==> src/rtl/rr_grant_arbiter_if.sv <==
`default_nettype none
// ============================================================================
//  Module   : rr_grant_arbiter_if
//  Purpose  : Request/grant bundle between N_REQ requesters and the
//             round-robin arbiter guarding a shared datapath resource.
//  Signals  : enable    - permits new grants (requester side drives)
//             req       - request vector, bit i = requester i
//             done      - current owner releases the resource
//             gnt       - one-hot grant, zero when idle
//             gnt_idx   - binary index of the owner (valid with gnt_valid)
//             gnt_valid - a grant is active
//             timeout   - single-cycle pulse on a forced revoke
//  Modports : master = requester side, slave = arbiter side
//  Revision : 1.0 - initial release
// ============================================================================
interface rr_grant_arbiter_if #(
   parameter int N_REQ = 8,
   parameter int IDX_W = 3
);
   logic             enable;
   logic [N_REQ-1:0] req;
   logic             done;
   logic [N_REQ-1:0] gnt;
   logic [IDX_W-1:0] gnt_idx;
   logic             gnt_valid;
   logic             timeout;

   modport master (
      output enable, req, done,
      input  gnt, gnt_idx, gnt_valid, timeout
   );

   modport slave (
      input  enable, req, done,
      output gnt, gnt_idx, gnt_valid, timeout
   );
endinterface
`default_nettype wire

==> src/rtl/rr_grant_arbiter.sv <==
`default_nettype none
// ============================================================================
//  Module   : rr_grant_arbiter
//  Purpose  : Round-robin arbiter sharing one resource among N_REQ
//             requesters. A grant is held until the owner signals done,
//             withdraws its request, or the hold timeout expires; each
//             release is followed by one dead cycle before re-arbitration.
//  Ports    : clk - clock, all state on the rising edge
//             rst - synchronous active-high reset
//             bus - rr_grant_arbiter_if.slave (enable/req/done in,
//                   gnt/gnt_idx/gnt_valid/timeout out, all registered)
//  Params   : N_REQ (power of 2, 2..8), IDX_W = log2(N_REQ),
//             MAX_HOLD (cycles a grant may be held, 0 = no timeout)
//  Revision : 1.0 - initial release
// ============================================================================
module rr_grant_arbiter #(
   parameter int N_REQ    = 8,
   parameter int IDX_W    = 3,
   parameter int MAX_HOLD = 4
) (
   input  wire                  clk,
   input  wire                  rst,
   rr_grant_arbiter_if.slave    bus
);

   // Counter only needs to reach MAX_HOLD-1; keep at least one bit.
   localparam int HOLD_W = (MAX_HOLD > 1) ? $clog2(MAX_HOLD) : 1;
   localparam logic [HOLD_W-1:0] c_HOLD_LAST = HOLD_W'((MAX_HOLD > 0) ? MAX_HOLD - 1 : 0);

   typedef enum logic [1:0] {
      S_IDLE    = 2'd0,
      S_GRANT   = 2'd1,
      S_RELEASE = 2'd2
   } state_t;

   state_t            r_state,     w_state_nxt;
   logic [IDX_W-1:0]  r_ptr,       w_ptr_nxt;
   logic [HOLD_W-1:0] r_hold_cnt,  w_hold_nxt;
   logic [N_REQ-1:0]  r_gnt,       w_gnt_nxt;
   logic [IDX_W-1:0]  r_gnt_idx,   w_idx_nxt;
   logic              r_gnt_valid, w_valid_nxt;
   logic              r_timeout,   w_timeout_nxt;

   logic              w_found;
   logic [IDX_W-1:0]  w_winner;
   logic [IDX_W-1:0]  w_scan;
   logic              w_timeout_hit;
   logic              w_owner_req;

   // Rotating priority scan: ptr has highest priority, then ptr+1, ...
   // N_REQ is a power of two so the index add wraps for free.
   always_comb begin
      w_found  = 1'b0;
      w_winner = '0;
      w_scan   = '0;
      for (int k = 0; k < N_REQ; k++) begin
         w_scan = r_ptr + IDX_W'(k);
         if (!w_found && bus.req[w_scan]) begin
            w_found  = 1'b1;
            w_winner = w_scan;
         end
      end
   end

   assign w_timeout_hit = (MAX_HOLD != 0) && (r_hold_cnt == c_HOLD_LAST);
   assign w_owner_req   = bus.req[r_gnt_idx];

   always_comb begin
      w_state_nxt   = r_state;
      w_ptr_nxt     = r_ptr;
      w_hold_nxt    = r_hold_cnt;
      w_gnt_nxt     = '0;
      w_idx_nxt     = '0;
      w_valid_nxt   = 1'b0;
      w_timeout_nxt = 1'b0;
      case (r_state)
         S_IDLE: begin
            if (bus.enable && w_found) begin
               w_state_nxt = S_GRANT;
               w_gnt_nxt   = N_REQ'(1) << w_winner;
               w_idx_nxt   = w_winner;
               w_valid_nxt = 1'b1;
               w_hold_nxt  = '0;
            end
         end
         S_GRANT: begin
            if (bus.done || !w_owner_req || w_timeout_hit) begin
               w_state_nxt   = S_RELEASE;
               w_ptr_nxt     = r_gnt_idx + IDX_W'(1);
               w_hold_nxt    = '0;
               // Pulse only when the timeout is the sole reason for release.
               w_timeout_nxt = !bus.done && w_owner_req && w_timeout_hit;
            end else begin
               w_gnt_nxt   = r_gnt;
               w_idx_nxt   = r_gnt_idx;
               w_valid_nxt = 1'b1;
               // Saturate so a disabled timeout can never wrap the counter.
               if (r_hold_cnt != {HOLD_W{1'b1}}) begin
                  w_hold_nxt = r_hold_cnt + HOLD_W'(1);
               end
            end
         end
         S_RELEASE: begin
            w_state_nxt = S_IDLE;
         end
         default: begin
            w_state_nxt = S_IDLE;
         end
      endcase
   end

   always_ff @(posedge clk) begin
      if (rst) begin
         r_state     <= S_IDLE;
         r_ptr       <= '0;
         r_hold_cnt  <= '0;
         r_gnt       <= '0;
         r_gnt_idx   <= '0;
         r_gnt_valid <= 1'b0;
         r_timeout   <= 1'b0;
      end else begin
         r_state     <= w_state_nxt;
         r_ptr       <= w_ptr_nxt;
         r_hold_cnt  <= w_hold_nxt;
         r_gnt       <= w_gnt_nxt;
         r_gnt_idx   <= w_idx_nxt;
         r_gnt_valid <= w_valid_nxt;
         r_timeout   <= w_timeout_nxt;
      end
   end

   assign bus.gnt       = r_gnt;
   assign bus.gnt_idx   = r_gnt_idx;
   assign bus.gnt_valid = r_gnt_valid;
   assign bus.timeout   = r_timeout;

endmodule
`default_nettype wire

==> src/flat_wrapper.sv <==
// flat-port wrapper written by rule: the top's interface ports become plain ports
module rr_grant_arbiter_flat 
#(
   parameter int N_REQ    = 8,
   parameter int IDX_W    = 3,
   parameter int MAX_HOLD = 4
)
  (clk, rst, bus_enable, bus_req, bus_done, bus_gnt, bus_gnt_idx, bus_gnt_valid, bus_timeout);
  rr_grant_arbiter_if #(.N_REQ(N_REQ), .IDX_W(IDX_W)) bus_i ();
  input  wire clk;
  input  wire rst;
  input wire logic [$bits(bus_i.enable)-1:0] bus_enable;
  input wire logic [$bits(bus_i.req)-1:0] bus_req;
  input wire logic [$bits(bus_i.done)-1:0] bus_done;
  output wire logic [$bits(bus_i.gnt)-1:0] bus_gnt;
  output wire logic [$bits(bus_i.gnt_idx)-1:0] bus_gnt_idx;
  output wire logic [$bits(bus_i.gnt_valid)-1:0] bus_gnt_valid;
  output wire logic [$bits(bus_i.timeout)-1:0] bus_timeout;
  assign bus_i.enable = bus_enable;
  assign bus_i.req = bus_req;
  assign bus_i.done = bus_done;
  assign bus_gnt = bus_i.gnt;
  assign bus_gnt_idx = bus_i.gnt_idx;
  assign bus_gnt_valid = bus_i.gnt_valid;
  assign bus_timeout = bus_i.timeout;
  rr_grant_arbiter #(.N_REQ(N_REQ), .IDX_W(IDX_W), .MAX_HOLD(MAX_HOLD)) u_core (.clk(clk), .rst(rst), .bus(bus_i));
endmodule
==> config.mk <==
export PLATFORM = asap7
export DESIGN_NAME = rr_grant_arbiter_flat
export DESIGN_NICKNAME = d
export VERILOG_FILES = /design/src/rtl/rr_grant_arbiter_if.sv /design/src/rtl/rr_grant_arbiter.sv /design/src/flat_wrapper.sv
export SDC_FILE = /design/constraint.sdc
export NUM_CORES = 1
export LEC_CHECK = 0
export BUFFER_PORTS_ARGS = -buffer_cell BUFx4_ASAP7_75t_R
export CORE_ASPECT_RATIO = 1.2
export CORE_UTILIZATION = 52
export CORNER = BC
export CTS_CLUSTER_SIZE = 25
export DETAILED_ROUTE_END_ITERATION = 10
export HOLD_SLACK_MARGIN = 15.0
export MAX_ROUTING_LAYER = M5
export PLACE_DENSITY = 0.74
export SLEW_MARGIN = 20
export SYNTH_ARGS = -nofsm -noshare
export SYNTH_HDL_FRONTEND = slang
export SYNTH_SLANG_ARGS = --single-unit
==> constraint.sdc <==
# times in ps, capacitances in fF
create_clock -name clk -period 450 [get_ports clk]
set_clock_uncertainty 10 [all_clocks]
set_input_delay 0 -clock clk [delete_from_list [all_inputs] [get_ports clk]]
set_output_delay 0 -clock clk [all_outputs]
set_load 5 [all_outputs]
# == Word level (Yosys, flattened, before mapping) ==
# Index checks and enable logic that the tools add are counted.
# classes
eq_ne,6
n_mux,50
magnitude_cmp,9
n_bitwise,2
shift,1
n_reduce_logical,27
add_sub_neg,9
# op_table
cell,n
< comparator 3 x 4 -> 1 bit (second input constant),9
two-way mux 3 bit,10
binary-select mux 1 bit (select 3 bit),9
two-way mux 1 bit,19
two-way mux 8 bit,2
case mux 8 bit (2 select lines),1
adder 3 bit (second input constant),4
logical AND 1 bit,10
two-way mux 2 bit,5
zero test 1 bit,9
case mux 2 bit (2 select lines),2
left shift 1 x 3 -> 8 bit (first input constant),1
adder 3 x 1 -> 3 bit (second input constant),2
adder 3 x 2 -> 3 bit (second input constant),2
case mux 3 bit (2 select lines),1
inequality test 2 x 1 -> 1 bit (second input constant),2
AND reduction 2 bit,2
inequality test 3 x 1 -> 1 bit (second input constant),1
AND reduction 3 bit,1
OR reduction 3 bit,1
adder 2 x 1 -> 2 bit (second input constant),1
== test 2 x 1 -> 1 bit (second input constant),1
== test 2 bit (second input constant),1
zero test 2 bit,1
5 further kinds,7
# word_totals
input_bits,12
register_bits,20
out_inout_bits,13
wordCells,111

# == Depth between registers and ports, before layout ==
# Gate-level depths: netlist of the first run.
# depth
depth_word,27
ltp_mapped,10

# == Worst setup path after synthesis of the first run ==
# Ideal clock, no wire load.
# synth_path
kind,register -> register
from,register u_core.r_ptr[0]
to,"register u_core.r_gnt[2], in the netlist u_core.bus.gnt[2]"
setup_time_ps,9.4
n_path_buf,1
arrival_ps,259.5
stages_incl_launch_ff,9
slack_ps,171.1
required_time_ps,430.6
path_cell_list,DFFHQNx1 > BUFx2 > OA211x2 > OR3x1 > OA211x2 > AO32x1 > OR4x1 > OA31x2 > AO32x1
# synth_via
elab_chain_len,27
word_cells_on_any_way,57
classes_between,7 x add/sub; 1 x shift; 34 x mux; 15 x reduce/logical
# synth_lines
element,line_no,text
"start, declared",rr_grant_arbiter.sv:37,"logic [IDX_W-1:0] r_ptr, w_ptr_nxt;"
"start signal, assigned",rr_grant_arbiter.sv:123,r_ptr <= w_ptr_nxt;
branches (longest 25 deep; another with adder 3 x 1 -> 3 bit),--,
two-way mux 8 bit (*),rr_grant_arbiter.sv:78,if (bus.enable && w_found) begin
case mux 8 bit (2 select lines) (*),rr_grant_arbiter.sv:76,case (r_state)
"end signal, assigned",rr_grant_arbiter.sv:125,r_gnt <= w_gnt_nxt;
"end, declared",rr_grant_arbiter.sv:39,"logic [N_REQ-1:0] r_gnt, w_gnt_nxt;"
# Every way passes the cells marked *. The select of a mux whose other input is x is not followed.
# A chain may end at the register's enable or synchronous reset.

# == Worst setup path after layout of the first run ==
# layout_path
from,register u_core.r_ptr[1]
to,"register u_core.r_gnt[4], in the netlist u_core.bus.gnt[4]"
# Same word-level chain as after synthesis.

==> results of run 1 <==
==> stage by stage <==
| step | area, µm² | setup WS, ps |
|---|---|---|
| final | 31.2 | 115 |
| after CTS | 31.2 | 121 |
| after floorplan | 26.8 | 171 |
| after detailed placement | 30.0 | 116 |
| after global routing | 31.2 | 109 |
| after global placement | 30.0 | 118 |
==> layer usage <==
| layer | wire (µm) | track usage |
|---|---|---|
| M4 | 19 | 0.00758 |
| M6 | 0 | - |
| M5 | 11 | 0.0217 |
| M2 | 201 | 0.162 |
| M7 | 0 | - |
| M3 | 294 | 0.180 |
==> cell families after synthesis <==
| family | count (synthesis) |
|---|---|
| buffers and inverters | 40 |
| AOI/OAI and AO/OA | 73 |
| and+or+nand+nor | 90 |
| DFF | 20 |
| xor gates and xnor gates | 8 |
==> final timing paths <==
kind | start | endpoint | slack, ps | depth (start not counted)
worst max register to register | u_core.r_ptr[1]$_SDFFE_PP0P_ | u_core.bus.gnt[4]$_SDFFE_PP0P_ | 115 | 9
worst min register to register | u_core.bus.gnt[1]$_SDFFE_PP0P_ | u_core.bus.gnt[1]$_SDFFE_PP0P_ | 34 | 2
worst max-delay path | u_core.r_ptr[1]$_SDFFE_PP0P_ | u_core.bus.gnt[4]$_SDFFE_PP0P_ | 115 | 9
worst min-delay path | bus_done | u_core.bus.timeout$_SDFF_PP0_ | 17 | 6
==> sequential cells by signal (all words and copies together), names as in the netlist <==
name / flops
u_core.bus.gnt: 8
u_core.bus.gnt_valid: 1
u_core.r_ptr: 3
u_core.bus.timeout: 1
u_core.bus.gnt_idx: 3
u_core.r_state: 2
u_core.r_hold_cnt: 2
==> timing repair <==
item                                   in CTS  in global routing
resized for setup                           0                  0
setup endpoints to repair                   0                  0
endpoints found under the hold margin      20                  0
hold buffers                               12                  0
==> layout by cell type (no fill, tap or decap), drive strengths merged, types with 6 or more instances in the layout <==
cell type   n
AND3        6
NOR2       12
BUF        40
OA211      33
XNOR2       6
AO32       10
NAND2      23
OR3        19
DFFHQN     20
OA21       10
AND2       10
INV        29
==> worst register-to-register path: cells and delay by family (launching register included) <==
family	cells	stage delay (ps)
AOI/OAI and AO/OA	5	120
DFF	1	83
buffers and inverters	1	36
and+or+nand+nor	3	79
==> report_power, final <==
part	internal (mW)	total, mW	switching (mW)
logic	0.0776	0.159	0.0812
registers	0.0752	0.0844	0.00917
clock network	0.0103	0.0325	0.0221
total	0.163	0.276	0.112
==> cell type report <==
| cell class | count | area [µm²] | area share |
|---|---|---|---|
| multi-input combinational | 171 | 18.7 | 0.599 |
| sequential | 20 | 5.83 | 0.187 |
| timing repair buffer | 37 | 3.47 | 0.111 |
| tap | 56 | 1.63 | 0.0524 |
| inverter | 28 | 1.25 | 0.0402 |
| clock buffer | 3 | 0.219 | 0.00702 |
| clock inverter | 1 | 0.0729 | 0.00234 |
==> metrics.cfg, run 1 <==
[yosys]
synthCells=231
ys_seq_area_frac=0.218
synthTopCellsByArea=DFFHQNx1 (22%), OA211x2 (14%), NAND2x1 (7.2%)
synth.most_common_cell=OA211x2
synth_area_leader_cell=DFFHQNx1
synth_comb_area_leader=compound AO/OA/AOI/OAI gates
synth_fa_ha_area_frac=0
synth_top_area_share=0.218
syn_nets=243
synth_commonest_cells=OA211x2 (33), INVx1 (26), NAND2x1 (22)
yosysWarnings=1
syn_area_um2=26.8
async_flop_share=0
synth.distinct_cells=33
synthFlopType=DFFHQNx1
synthSimpleGateAreaFrac=0.322
avgSynthCellArea_um2=0.116
synth_compound_area_frac=0.328
synth-xor-area-share=0.0479
ys_ff_latch=20

[die]
die-width_um=8.55
start_util=0.547
dieHeight_um=9.86
die_area_um2=84.4
ios=25
coreArea_um2=49.0
rows=28

[finish]
final_core_util=0.636
drive_gt1_frac=0.431
nNetsFinal=273
fillers=278
instances_no_fill=316
antenna_cells=0
area_growth_pct=16.3

[clocking]
clock_sinks=20
tritoncts=built
clock_latency_ps=35
cts-root-buf=BUFx2
cts_setup_buffers=0
cts_buffers=3
htreeDepth=1
cts_buffer_depth=2
path_clk_slew_ps=27

[setup_path]
cpPeakStageDelay_ps=83
critPathBufInv=1
cp.arrival_ps=352
critPathKind=reg -> reg
critPathMaxFanout=22
endpoint_kind=register
required_ps=467
worstPathCellList=BUFx6f > NAND2x1 > OA211x2 > OR3x2 > OA211x2 > AO32x1 > AOI22x1 > AND5x1 > AO32x1
critPathLaunchType=register
cp_slowest_cell=DFFHQNx1
crit_family=compound AO/OA/AOI/OAI gates

[sta]
slew_viol_final=0
finalSetupTns_ps=0
rsz0062_at_grt=false
hold_ws_ps=17.0
period_needed_ps=335
fin_crit_sh=0.745
relSlewSlack=0.667
clock.fmax_mhz=2980
finalHoldViolCount=0
tightest_slew_ps=106
setup_viol=0

[grt]
grt-ovfl-total=0
grt_usage=0.101
grt_max_degree=23
grt_pass1_wl_um=878
grt_pass1_vias=1971

[power]
ir_drop_uv=1450
leakage_nw=20.2
finalPower_mw=0.276
powerDensity_nw_per_um2=8850

[drt]
drt-initial-drc-count=55
vias_per_cell=6.98
ant_nets=0
wire_per_inst_um=1.66
wl_um=526
vias=2205
route.detailed.drc=0
drt_first_pass_iters=3

[job]
cap_violations=0

[place]
io_buffer_count=24
dp.cells=300
dp_hpwl_um=438
gp_congestion=0.557

[min_path]
min_path_type=in -> reg

[status]
outcome=completed

Note: power is estimated with default switching activity, not from simulation.
==> run 2: changes to the inputs <==
==> constraint.sdc (replaced) <==
# times in ps, capacitances in fF
create_clock -name clk -period 310 [get_ports clk]
set_clock_uncertainty 10 [all_clocks]
set_input_delay 0 -clock clk [delete_from_list [all_inputs] [get_ports clk]]
set_output_delay 0 -clock clk [all_outputs]
set_load 5 [all_outputs]
==> run 2 against run 1 <==
Combinational power is 50% higher. Sequential power is 40% higher. Clock-buffer cell count stayed put. Sequential share of layout area is 0.32 points lower. Sequential cell count stayed put. Clock power is 42% higher. Global-route usage is 0.14 points lower. Wire length is 0.76% higher. Final area is 1.7% higher. Maximum frequency is 11% higher. Worst setup slack worse by 110 ps. Highest routed layer unchanged.
==> metrics.cfg, run 2 (synthesis results as in run 1) <==
[clocking]
cts_buffers=3  ; unchanged
htreeDepth=1  ; unchanged
path_clk_slew_ps=28  ; was 27 ps
clock_latency_ps=35  ; about the same
cts_resized=0  ; unchanged
clock_sinks=20  ; unchanged
tritoncts=built  ; unchanged
cts-root-buf=BUFx2  ; unchanged
cts_buffer_depth=2  ; unchanged

[setup_path]
critPathLaunch=u_core.r_ptr[0]$_SDFFE_PP0P_  ; was u_core.r_ptr[1]$_SDFFE_PP0P_
required_ps=334  ; was 467 ps
r2r_slack_ps=8  ; was 115 ps
critPathLaunchType=register  ; unchanged
r2r_cells=9  ; unchanged
cp.arrival_ps=326  ; was 352 ps
critPathKind=reg -> reg  ; unchanged
critPathMaxFanout=10  ; was 22
worstReg2RegStart=u_core.r_ptr[0]$_SDFFE_PP0P_  ; was u_core.r_ptr[1]$_SDFFE_PP0P_
endpoint_kind=register  ; unchanged
r2r-end=u_core.bus.gnt[3]$_SDFFE_PP0P_  ; was u_core.bus.gnt[4]$_SDFFE_PP0P_

[drt]
drt_first_pass_iters=2  ; was 3
ant_nets=0  ; unchanged
vias=2187  ; was 2205
wl_um=530  ; was 526 µm
drt-initial-drc-count=43  ; was 55
wl_m2_um=199  ; was 201 µm
wire_per_inst_um=1.65  ; was 1.66 µm
wl_m4_um=19  ; unchanged
route.detailed.drc=0  ; unchanged
vias_per_cell=6.79  ; was 6.98
m3_length_um=302  ; was 294 µm

[grt]
grt_max_degree=27  ; was 23
grt-ovfl-total=0  ; unchanged
grt_pass1_vias=2015  ; was 1971
grt_usage=0.0998  ; was 0.101
grt_pass1_wl_um=870  ; was 878 µm

[die]
die_area_um2=84.4  ; unchanged
start_util=0.547  ; unchanged
coreArea_um2=49.0  ; unchanged
rows=28  ; unchanged
die-width_um=8.55  ; unchanged
dieHeight_um=9.86  ; unchanged
ios=25  ; unchanged

[power]
switching_share=0.406  ; was 0.408
ir_drop_uv=2170  ; was 1450 µV
clockPowerShare=0.115  ; was 0.118
internal-power_mw=0.240  ; was 0.163 mW
powerDensity_nw_per_um2=12700  ; was 8850 nW/µm²
p_seq_frac=0.292  ; was 0.306
power_frac_comb=0.593  ; was 0.576
leakage_nw=21.0  ; was 20.2 nW
switchingPower_mw=0.164  ; was 0.112 mW

[sta]
relSlewSlack=0.754  ; was 0.667
finalHoldViolCount=0  ; unchanged
tightest_slew_ps=78.8  ; was 106 ps
setup_viol=0  ; unchanged
period_needed_ps=302  ; was 335 ps
rsz0062_at_grt=false  ; unchanged
slew_viol_final=0  ; unchanged
clock.fmax_mhz=3310  ; was 2980 MHz
fin_crit_sh=0.975  ; was 0.745
finalSetupTns_ps=0  ; unchanged

[job]
cap_violations=0  ; unchanged

[place]
dp_hpwl_um=439  ; was 438 µm
placed_area_um2=30.6  ; was 30.0 µm²
io_buffer_count=24  ; unchanged
gp_congestion=0.555  ; was 0.557

[finish]
drive_gt1_frac=0.444  ; was 0.431
layout_commonest_cell=OA211x2  ; unchanged
finalInstanceArea_um2=31.7  ; was 31.2 µm²
nNetsFinal=279  ; was 273
largest_register_ffs=8  ; unchanged
antenna_cells=0  ; unchanged
final_cell_mix=OA211x2 (33), INVx1 (26), BUFx4 (24)  ; unchanged
area_growth_pct=18.3  ; was 16.3%

[min_path]
whs_endpoint=u_core.bus.timeout$_SDFF_PP0_  ; unchanged
min-delay-start=bus_done  ; unchanged
worstHoldPathCells=6  ; unchanged
min_path_type=in -> reg  ; unchanged

[status]
outcome=completed  ; unchanged

==> run 2: repair_timing <==
action,CTS,global route
setup buffers,0,0
hold buffers,11,0
endpoints found under the hold margin,20,0
==> run 2: metal layers <==
layer  track usage  vias up  part of all wire
M1               -      915                 -
M2           0.152     1194              0.38
M3           0.185       71              0.57
M4         0.00853        7             0.036
M5          0.0186        0             0.017
M6               -        0                 0
M7               -        -                 0
==> run 2: power groups by stage <==
stage	clock network (mW)	registers, mW	logic, mW
floorplan	0	0.118	0.206
global placement	0	0.122	0.235
detailed placement	0	0.122	0.234
CTS	0.0468	0.118	0.238
global route	0.0493	0.119	0.247
finish	0.0463	0.118	0.239
==> run 2: critical path, stage by stage (launching register included) <==
cell      delay, ps
DFFHQNx1         65
BUFx3            21
AND2x2           18
XNOR2x2          29
OR3x1            27
AND4x1           21
OA211x2          29
OR4x1            31
OA31x2           22
AO32x1           24
==> run 2: worst max path at each step <==
stage | endpoint | slack, ps | cells past startpoint
after floorplan | u_core.bus.gnt[2]$_SDFFE_PP0P_ | 31 | 8
after global placement | u_core.bus.gnt[3]$_SDFFE_PP0P_ | 14 | 8
after detailed placement | u_core.bus.gnt[3]$_SDFFE_PP0P_ | 9 | 9
after CTS | u_core.bus.gnt[3]$_SDFFE_PP0P_ | 10 | 9
after global routing | u_core.bus.gnt[3]$_SDFFE_PP0P_ | 2 | 9
final | u_core.bus.gnt[3]$_SDFFE_PP0P_ | 8 | 9
==> run 2: layout make-up <==
type                       instances  area, µm²
clock buffer                       3      0.219
clock inverter                     1     0.0729
fill                             270       17.3
inverter                          28       1.25
multi-input combinational        171       18.7
sequential                        20       5.83
tap                               56       1.63
timing repair buffer              43       4.01
==> run 2: metrics by stage <==
stage	instances	hold WS, ps	total power [mW]	worst slack, ps	util
after floorplan	231	4.22	0.324	31.1	-
after global placement	307	6.52	0.357	13.6	0.625
after detailed placement	307	6.87	0.356	9.05	0.625
after CTS	322	15.1	0.403	10.2	0.647
after global routing	322	16.5	0.415	1.54	0.647
final	322	17.7	0.404	7.74	0.647
==> run 3: changes to the inputs <==
--- a/config.mk
+++ b/config.mk
@@ -5,6 +5,7 @@
 export SDC_FILE = /design/constraint.sdc
 export NUM_CORES = 1
 export LEC_CHECK = 0
+export ABC_AREA = 1
 export BUFFER_PORTS_ARGS = -buffer_cell BUFx4_ASAP7_75t_R
 export CORE_ASPECT_RATIO = 1.2
 export CORE_UTILIZATION = 52
@@ -13,7 +14,7 @@
 export DETAILED_ROUTE_END_ITERATION = 10
 export HOLD_SLACK_MARGIN = 15.0
 export MAX_ROUTING_LAYER = M5
-export PLACE_DENSITY = 0.74
+export PLACE_DENSITY = 0.73
 export SLEW_MARGIN = 20
 export SYNTH_ARGS = -nofsm -noshare
 export SYNTH_HDL_FRONTEND = slang
==> run 3 against run 2 <==
Worst setup slack lost 1.5 ps. First-iteration DRC count shrank 63%. Synthesized cell count grew 41%. Largest power group unchanged.
==> metrics.cfg, run 3 <==
[setup_path]
worstPathCellList=BUFx6f > XOR2x2 > OAI21x1 > AOI21x1 > NOR2x2 > NAND3x2 > NOR3x2 > NAND3x2 > OAI21x1 > OR2x6 > NOR2x1 > OA21x2  ; was BUFx3 > AND2x2 > XNOR2x2 > OR3x1 > AND4x1 > OA211x2 > OR4x1 > OA31x2 > AO32x1
endpoint_kind=register  ; unchanged
critPathLaunchType=register  ; unchanged
cp.arrival_ps=325  ; was 326 ps
required_ps=331  ; was 334 ps
critPathMaxFanout=8  ; was 10
critPathKind=reg -> reg  ; unchanged
worstReg2RegStart=u_core.r_ptr[0]$_SDFFE_PP0P_  ; unchanged
critPathLaunch=u_core.r_ptr[0]$_SDFFE_PP0P_  ; unchanged
cpPeakStageDelay_ps=56  ; was 65 ps
cp_slowest_cell=DFFHQNx2  ; was DFFHQNx1

[clocking]
clock_sinks=20  ; unchanged
cts_buffer_depth=2  ; unchanged
htreeDepth=1  ; unchanged
clock_latency_ps=36  ; was 35 ps
path_clk_slew_ps=29  ; was 28 ps
cts-root-buf=BUFx2  ; unchanged
tritoncts=built  ; unchanged
cts_buffers=3  ; unchanged

[die]
dieHeight_um=11.2  ; was 9.86 µm
start_util=0.544  ; was 0.547
ios=25  ; unchanged
die_area_um2=109  ; was 84.4 µm²
coreArea_um2=67.8  ; was 49.0 µm²
die-width_um=9.69  ; was 8.55 µm
rows=33  ; was 28

[min_path]
min-delay-start=rst  ; was bus_done
min_path_type=in -> reg  ; unchanged

[sta]
rsz0062_at_grt=true  ; was false
period_needed_ps=304  ; was 302 ps
setup_ws_ps=6.25  ; was 7.74 ps
fin_crit_sh=0.980  ; was 0.975
tightest_slew_ps=52.6  ; was 78.8 ps
finalHoldViolCount=0  ; unchanged
clock.fmax_mhz=3290  ; was 3310 MHz
slew_viol_final=0  ; unchanged
relSlewSlack=0.836  ; was 0.754
setup_viol=0  ; unchanged
hold_ws_ps=16.8  ; was 17.7 ps
finalSetupTns_ps=0  ; unchanged

[grt]
grt_usage=0.109  ; was 0.0998
grt_max_degree=18  ; was 27
grt_pass1_wl_um=1200  ; was 870 µm
grt_pass1_vias=2635  ; was 2015
grt-ovfl-total=0  ; unchanged

[yosys]
synth_commonest_cells=NAND2x1 (49), INVx1 (46), NOR2x1 (46)  ; was OA211x2 (33), INVx1 (26), NAND2x1 (22)
synth_compound_area_frac=0.251  ; was 0.328
avgSynthCellArea_um2=0.113  ; was 0.116 µm²
synth.most_common_cell=NAND2x1  ; was OA211x2
ys_ff_latch=20  ; unchanged
synthFlopType=DFFHQNx1  ; unchanged
async_flop_share=0  ; unchanged
synth-xor-area-share=0.0348  ; was 0.0479
syn_nets=338  ; was 243
synthCells=326  ; was 231
synth_comb_area_leader=simple AND/OR/NAND/NOR gates  ; was compound AO/OA/AOI/OAI gates
syn_area_um2=36.9  ; was 26.8 µm²
synth_fa_ha_area_frac=0  ; unchanged
yosysWarnings=1  ; unchanged
synth_top_area_share=0.158  ; was 0.218
synthSimpleGateAreaFrac=0.457  ; was 0.322
ys_seq_area_frac=0.158  ; was 0.218
synth.distinct_cells=31  ; was 33
synthTopCellsByArea=DFFHQNx1 (16%), AOI21x1 (12%), NAND2x1 (12%)  ; was DFFHQNx1 (22%), OA211x2 (14%), NAND2x1 (7.2%)
synth_area_leader_cell=DFFHQNx1  ; unchanged

[power]
ir_drop_uv=2470  ; was 2170 µV
powerDensity_nw_per_um2=13100  ; was 12700 nW/µm²
internal-power_mw=0.279  ; was 0.240 mW
p_seq_frac=0.203  ; was 0.292
clockPowerShare=0.083  ; was 0.115
power_frac_comb=0.714  ; was 0.593
finalPower_mw=0.580  ; was 0.404 mW
switching_share=0.520  ; was 0.406
leakage_nw=28.8  ; was 21.0 nW
switchingPower_mw=0.302  ; was 0.164 mW

[finish]
antenna_cells=0  ; unchanged
layout_commonest_cell=INVx1  ; was OA211x2
instances_no_fill=448  ; was 322
fillers=381  ; was 270
drive_gt1_frac=0.317  ; was 0.444
seqCellArea_um2=5.85  ; was 5.83 µm²
largest_register_ffs=8  ; unchanged
nNetsFinal=395  ; was 279
final_cell_mix=INVx1 (46), NAND2x1 (45), NOR2x1 (43)  ; was OA211x2 (33), INVx1 (26), BUFx4 (24)
multi_input_area_um2=27.8  ; was 18.7 µm²
area_growth_pct=19.6  ; was 18.3%
finalInstanceArea_um2=44.1  ; was 31.7 µm²
final_core_util=0.651  ; was 0.647

[place]
placed_area_um2=42.2  ; was 30.6 µm²
dp.cells=429  ; was 307
gp_congestion=0.605  ; was 0.555
io_buffer_count=24  ; unchanged
dp_hpwl_um=598  ; was 439 µm
place_ws_ps=-1.48  ; was 9.05 ps

[job]
cap_violations=0  ; unchanged

[drt]
vias=2783  ; was 2187
route.detailed.drc=0  ; unchanged
drt-initial-drc-count=16  ; was 43
vias_per_cell=6.21  ; was 6.79
wl_m2_um=246  ; was 199 µm
drt_first_pass_iters=3  ; was 2
ant_nets=0  ; unchanged
wire_per_inst_um=1.58  ; was 1.65 µm
wl_m4_um=43  ; was 19 µm
m3_length_um=404  ; was 302 µm
wl_um=707  ; was 530 µm

[status]
outcome=completed  ; unchanged

## run 3: cells by family (layout without fill, tap and decap cells)
family          after synthesis  count (layout)
simple gates                153             153
compound gates               83              83
buf+inv                      62             118
flops                        20              20
xor+xnor                      8               8
## run 3: worst paths after layout
path                                                      endpoint  slack [ps]  cells after the start
worst min register to register      u_core.bus.gnt[3]$_SDFFE_PP0P_          39                      3
worst max-delay path            u_core.bus.gnt_idx[0]$_SDFFE_PP0P_           6                     12
worst min-delay path             u_core.r_hold_cnt[1]$_SDFFE_PP0P_          17                      6
worst max register to register  u_core.bus.gnt_idx[0]$_SDFFE_PP0P_           6                     12
## run 3: worst max-delay path, delay by kind of cell (launching register included)
kind | cells | cell delay, ps
buffers and inverters | 1 | 20
and+or+nand+nor | 6 | 103
DFF | 1 | 56
AOI/OAI and AO/OA | 4 | 68
xor gates and xnor gates | 1 | 38
## run 3: power by group through the flow
stage                     logic (mW)  registers [mW]  clock network, mW
after floorplan                0.337           0.118                  0
after global placement         0.395           0.121                  0
after detailed placement       0.398           0.121                  0
after CTS                      0.407           0.117             0.0492
after global routing           0.433           0.118             0.0512
final                          0.414           0.118             0.0484
## run 3: final cells by class
class | count | area share
Multi-Input combinational cell | 244 | 0.630
Timing Repair Buffer | 63 | 0.134
Sequential cell | 20 | 0.132
Inverter | 51 | 0.0528
Tap cell | 66 | 0.0436
Clock buffer | 3 | 0.00495
Clock inverter | 1 | 0.00165
## run 3: metal layers
| metal | part of all wire | vias to the layer above | track usage |
|---|---|---|---|
| M7 | 0 | - | - |
| M6 | 0 | 0 | - |
| M5 | 0.020 | 0 | 0.0176 |
| M4 | 0.061 | 20 | 0.0102 |
| M3 | 0.57 | 114 | 0.200 |
| M2 | 0.35 | 1495 | 0.170 |
| M1 | - | 1154 | - |
## run 3: timing repair
action / 4_1_cts / 5_1_grt
gates cloned: 0 / 1
setup endpoints to repair: 7 / 12
gates resized for setup: 3 / 8
hold buffers: 11 / 0
pin swaps: 0 / 5
endpoints found under the hold margin: 19 / 0
setup buffers: 0 / 4
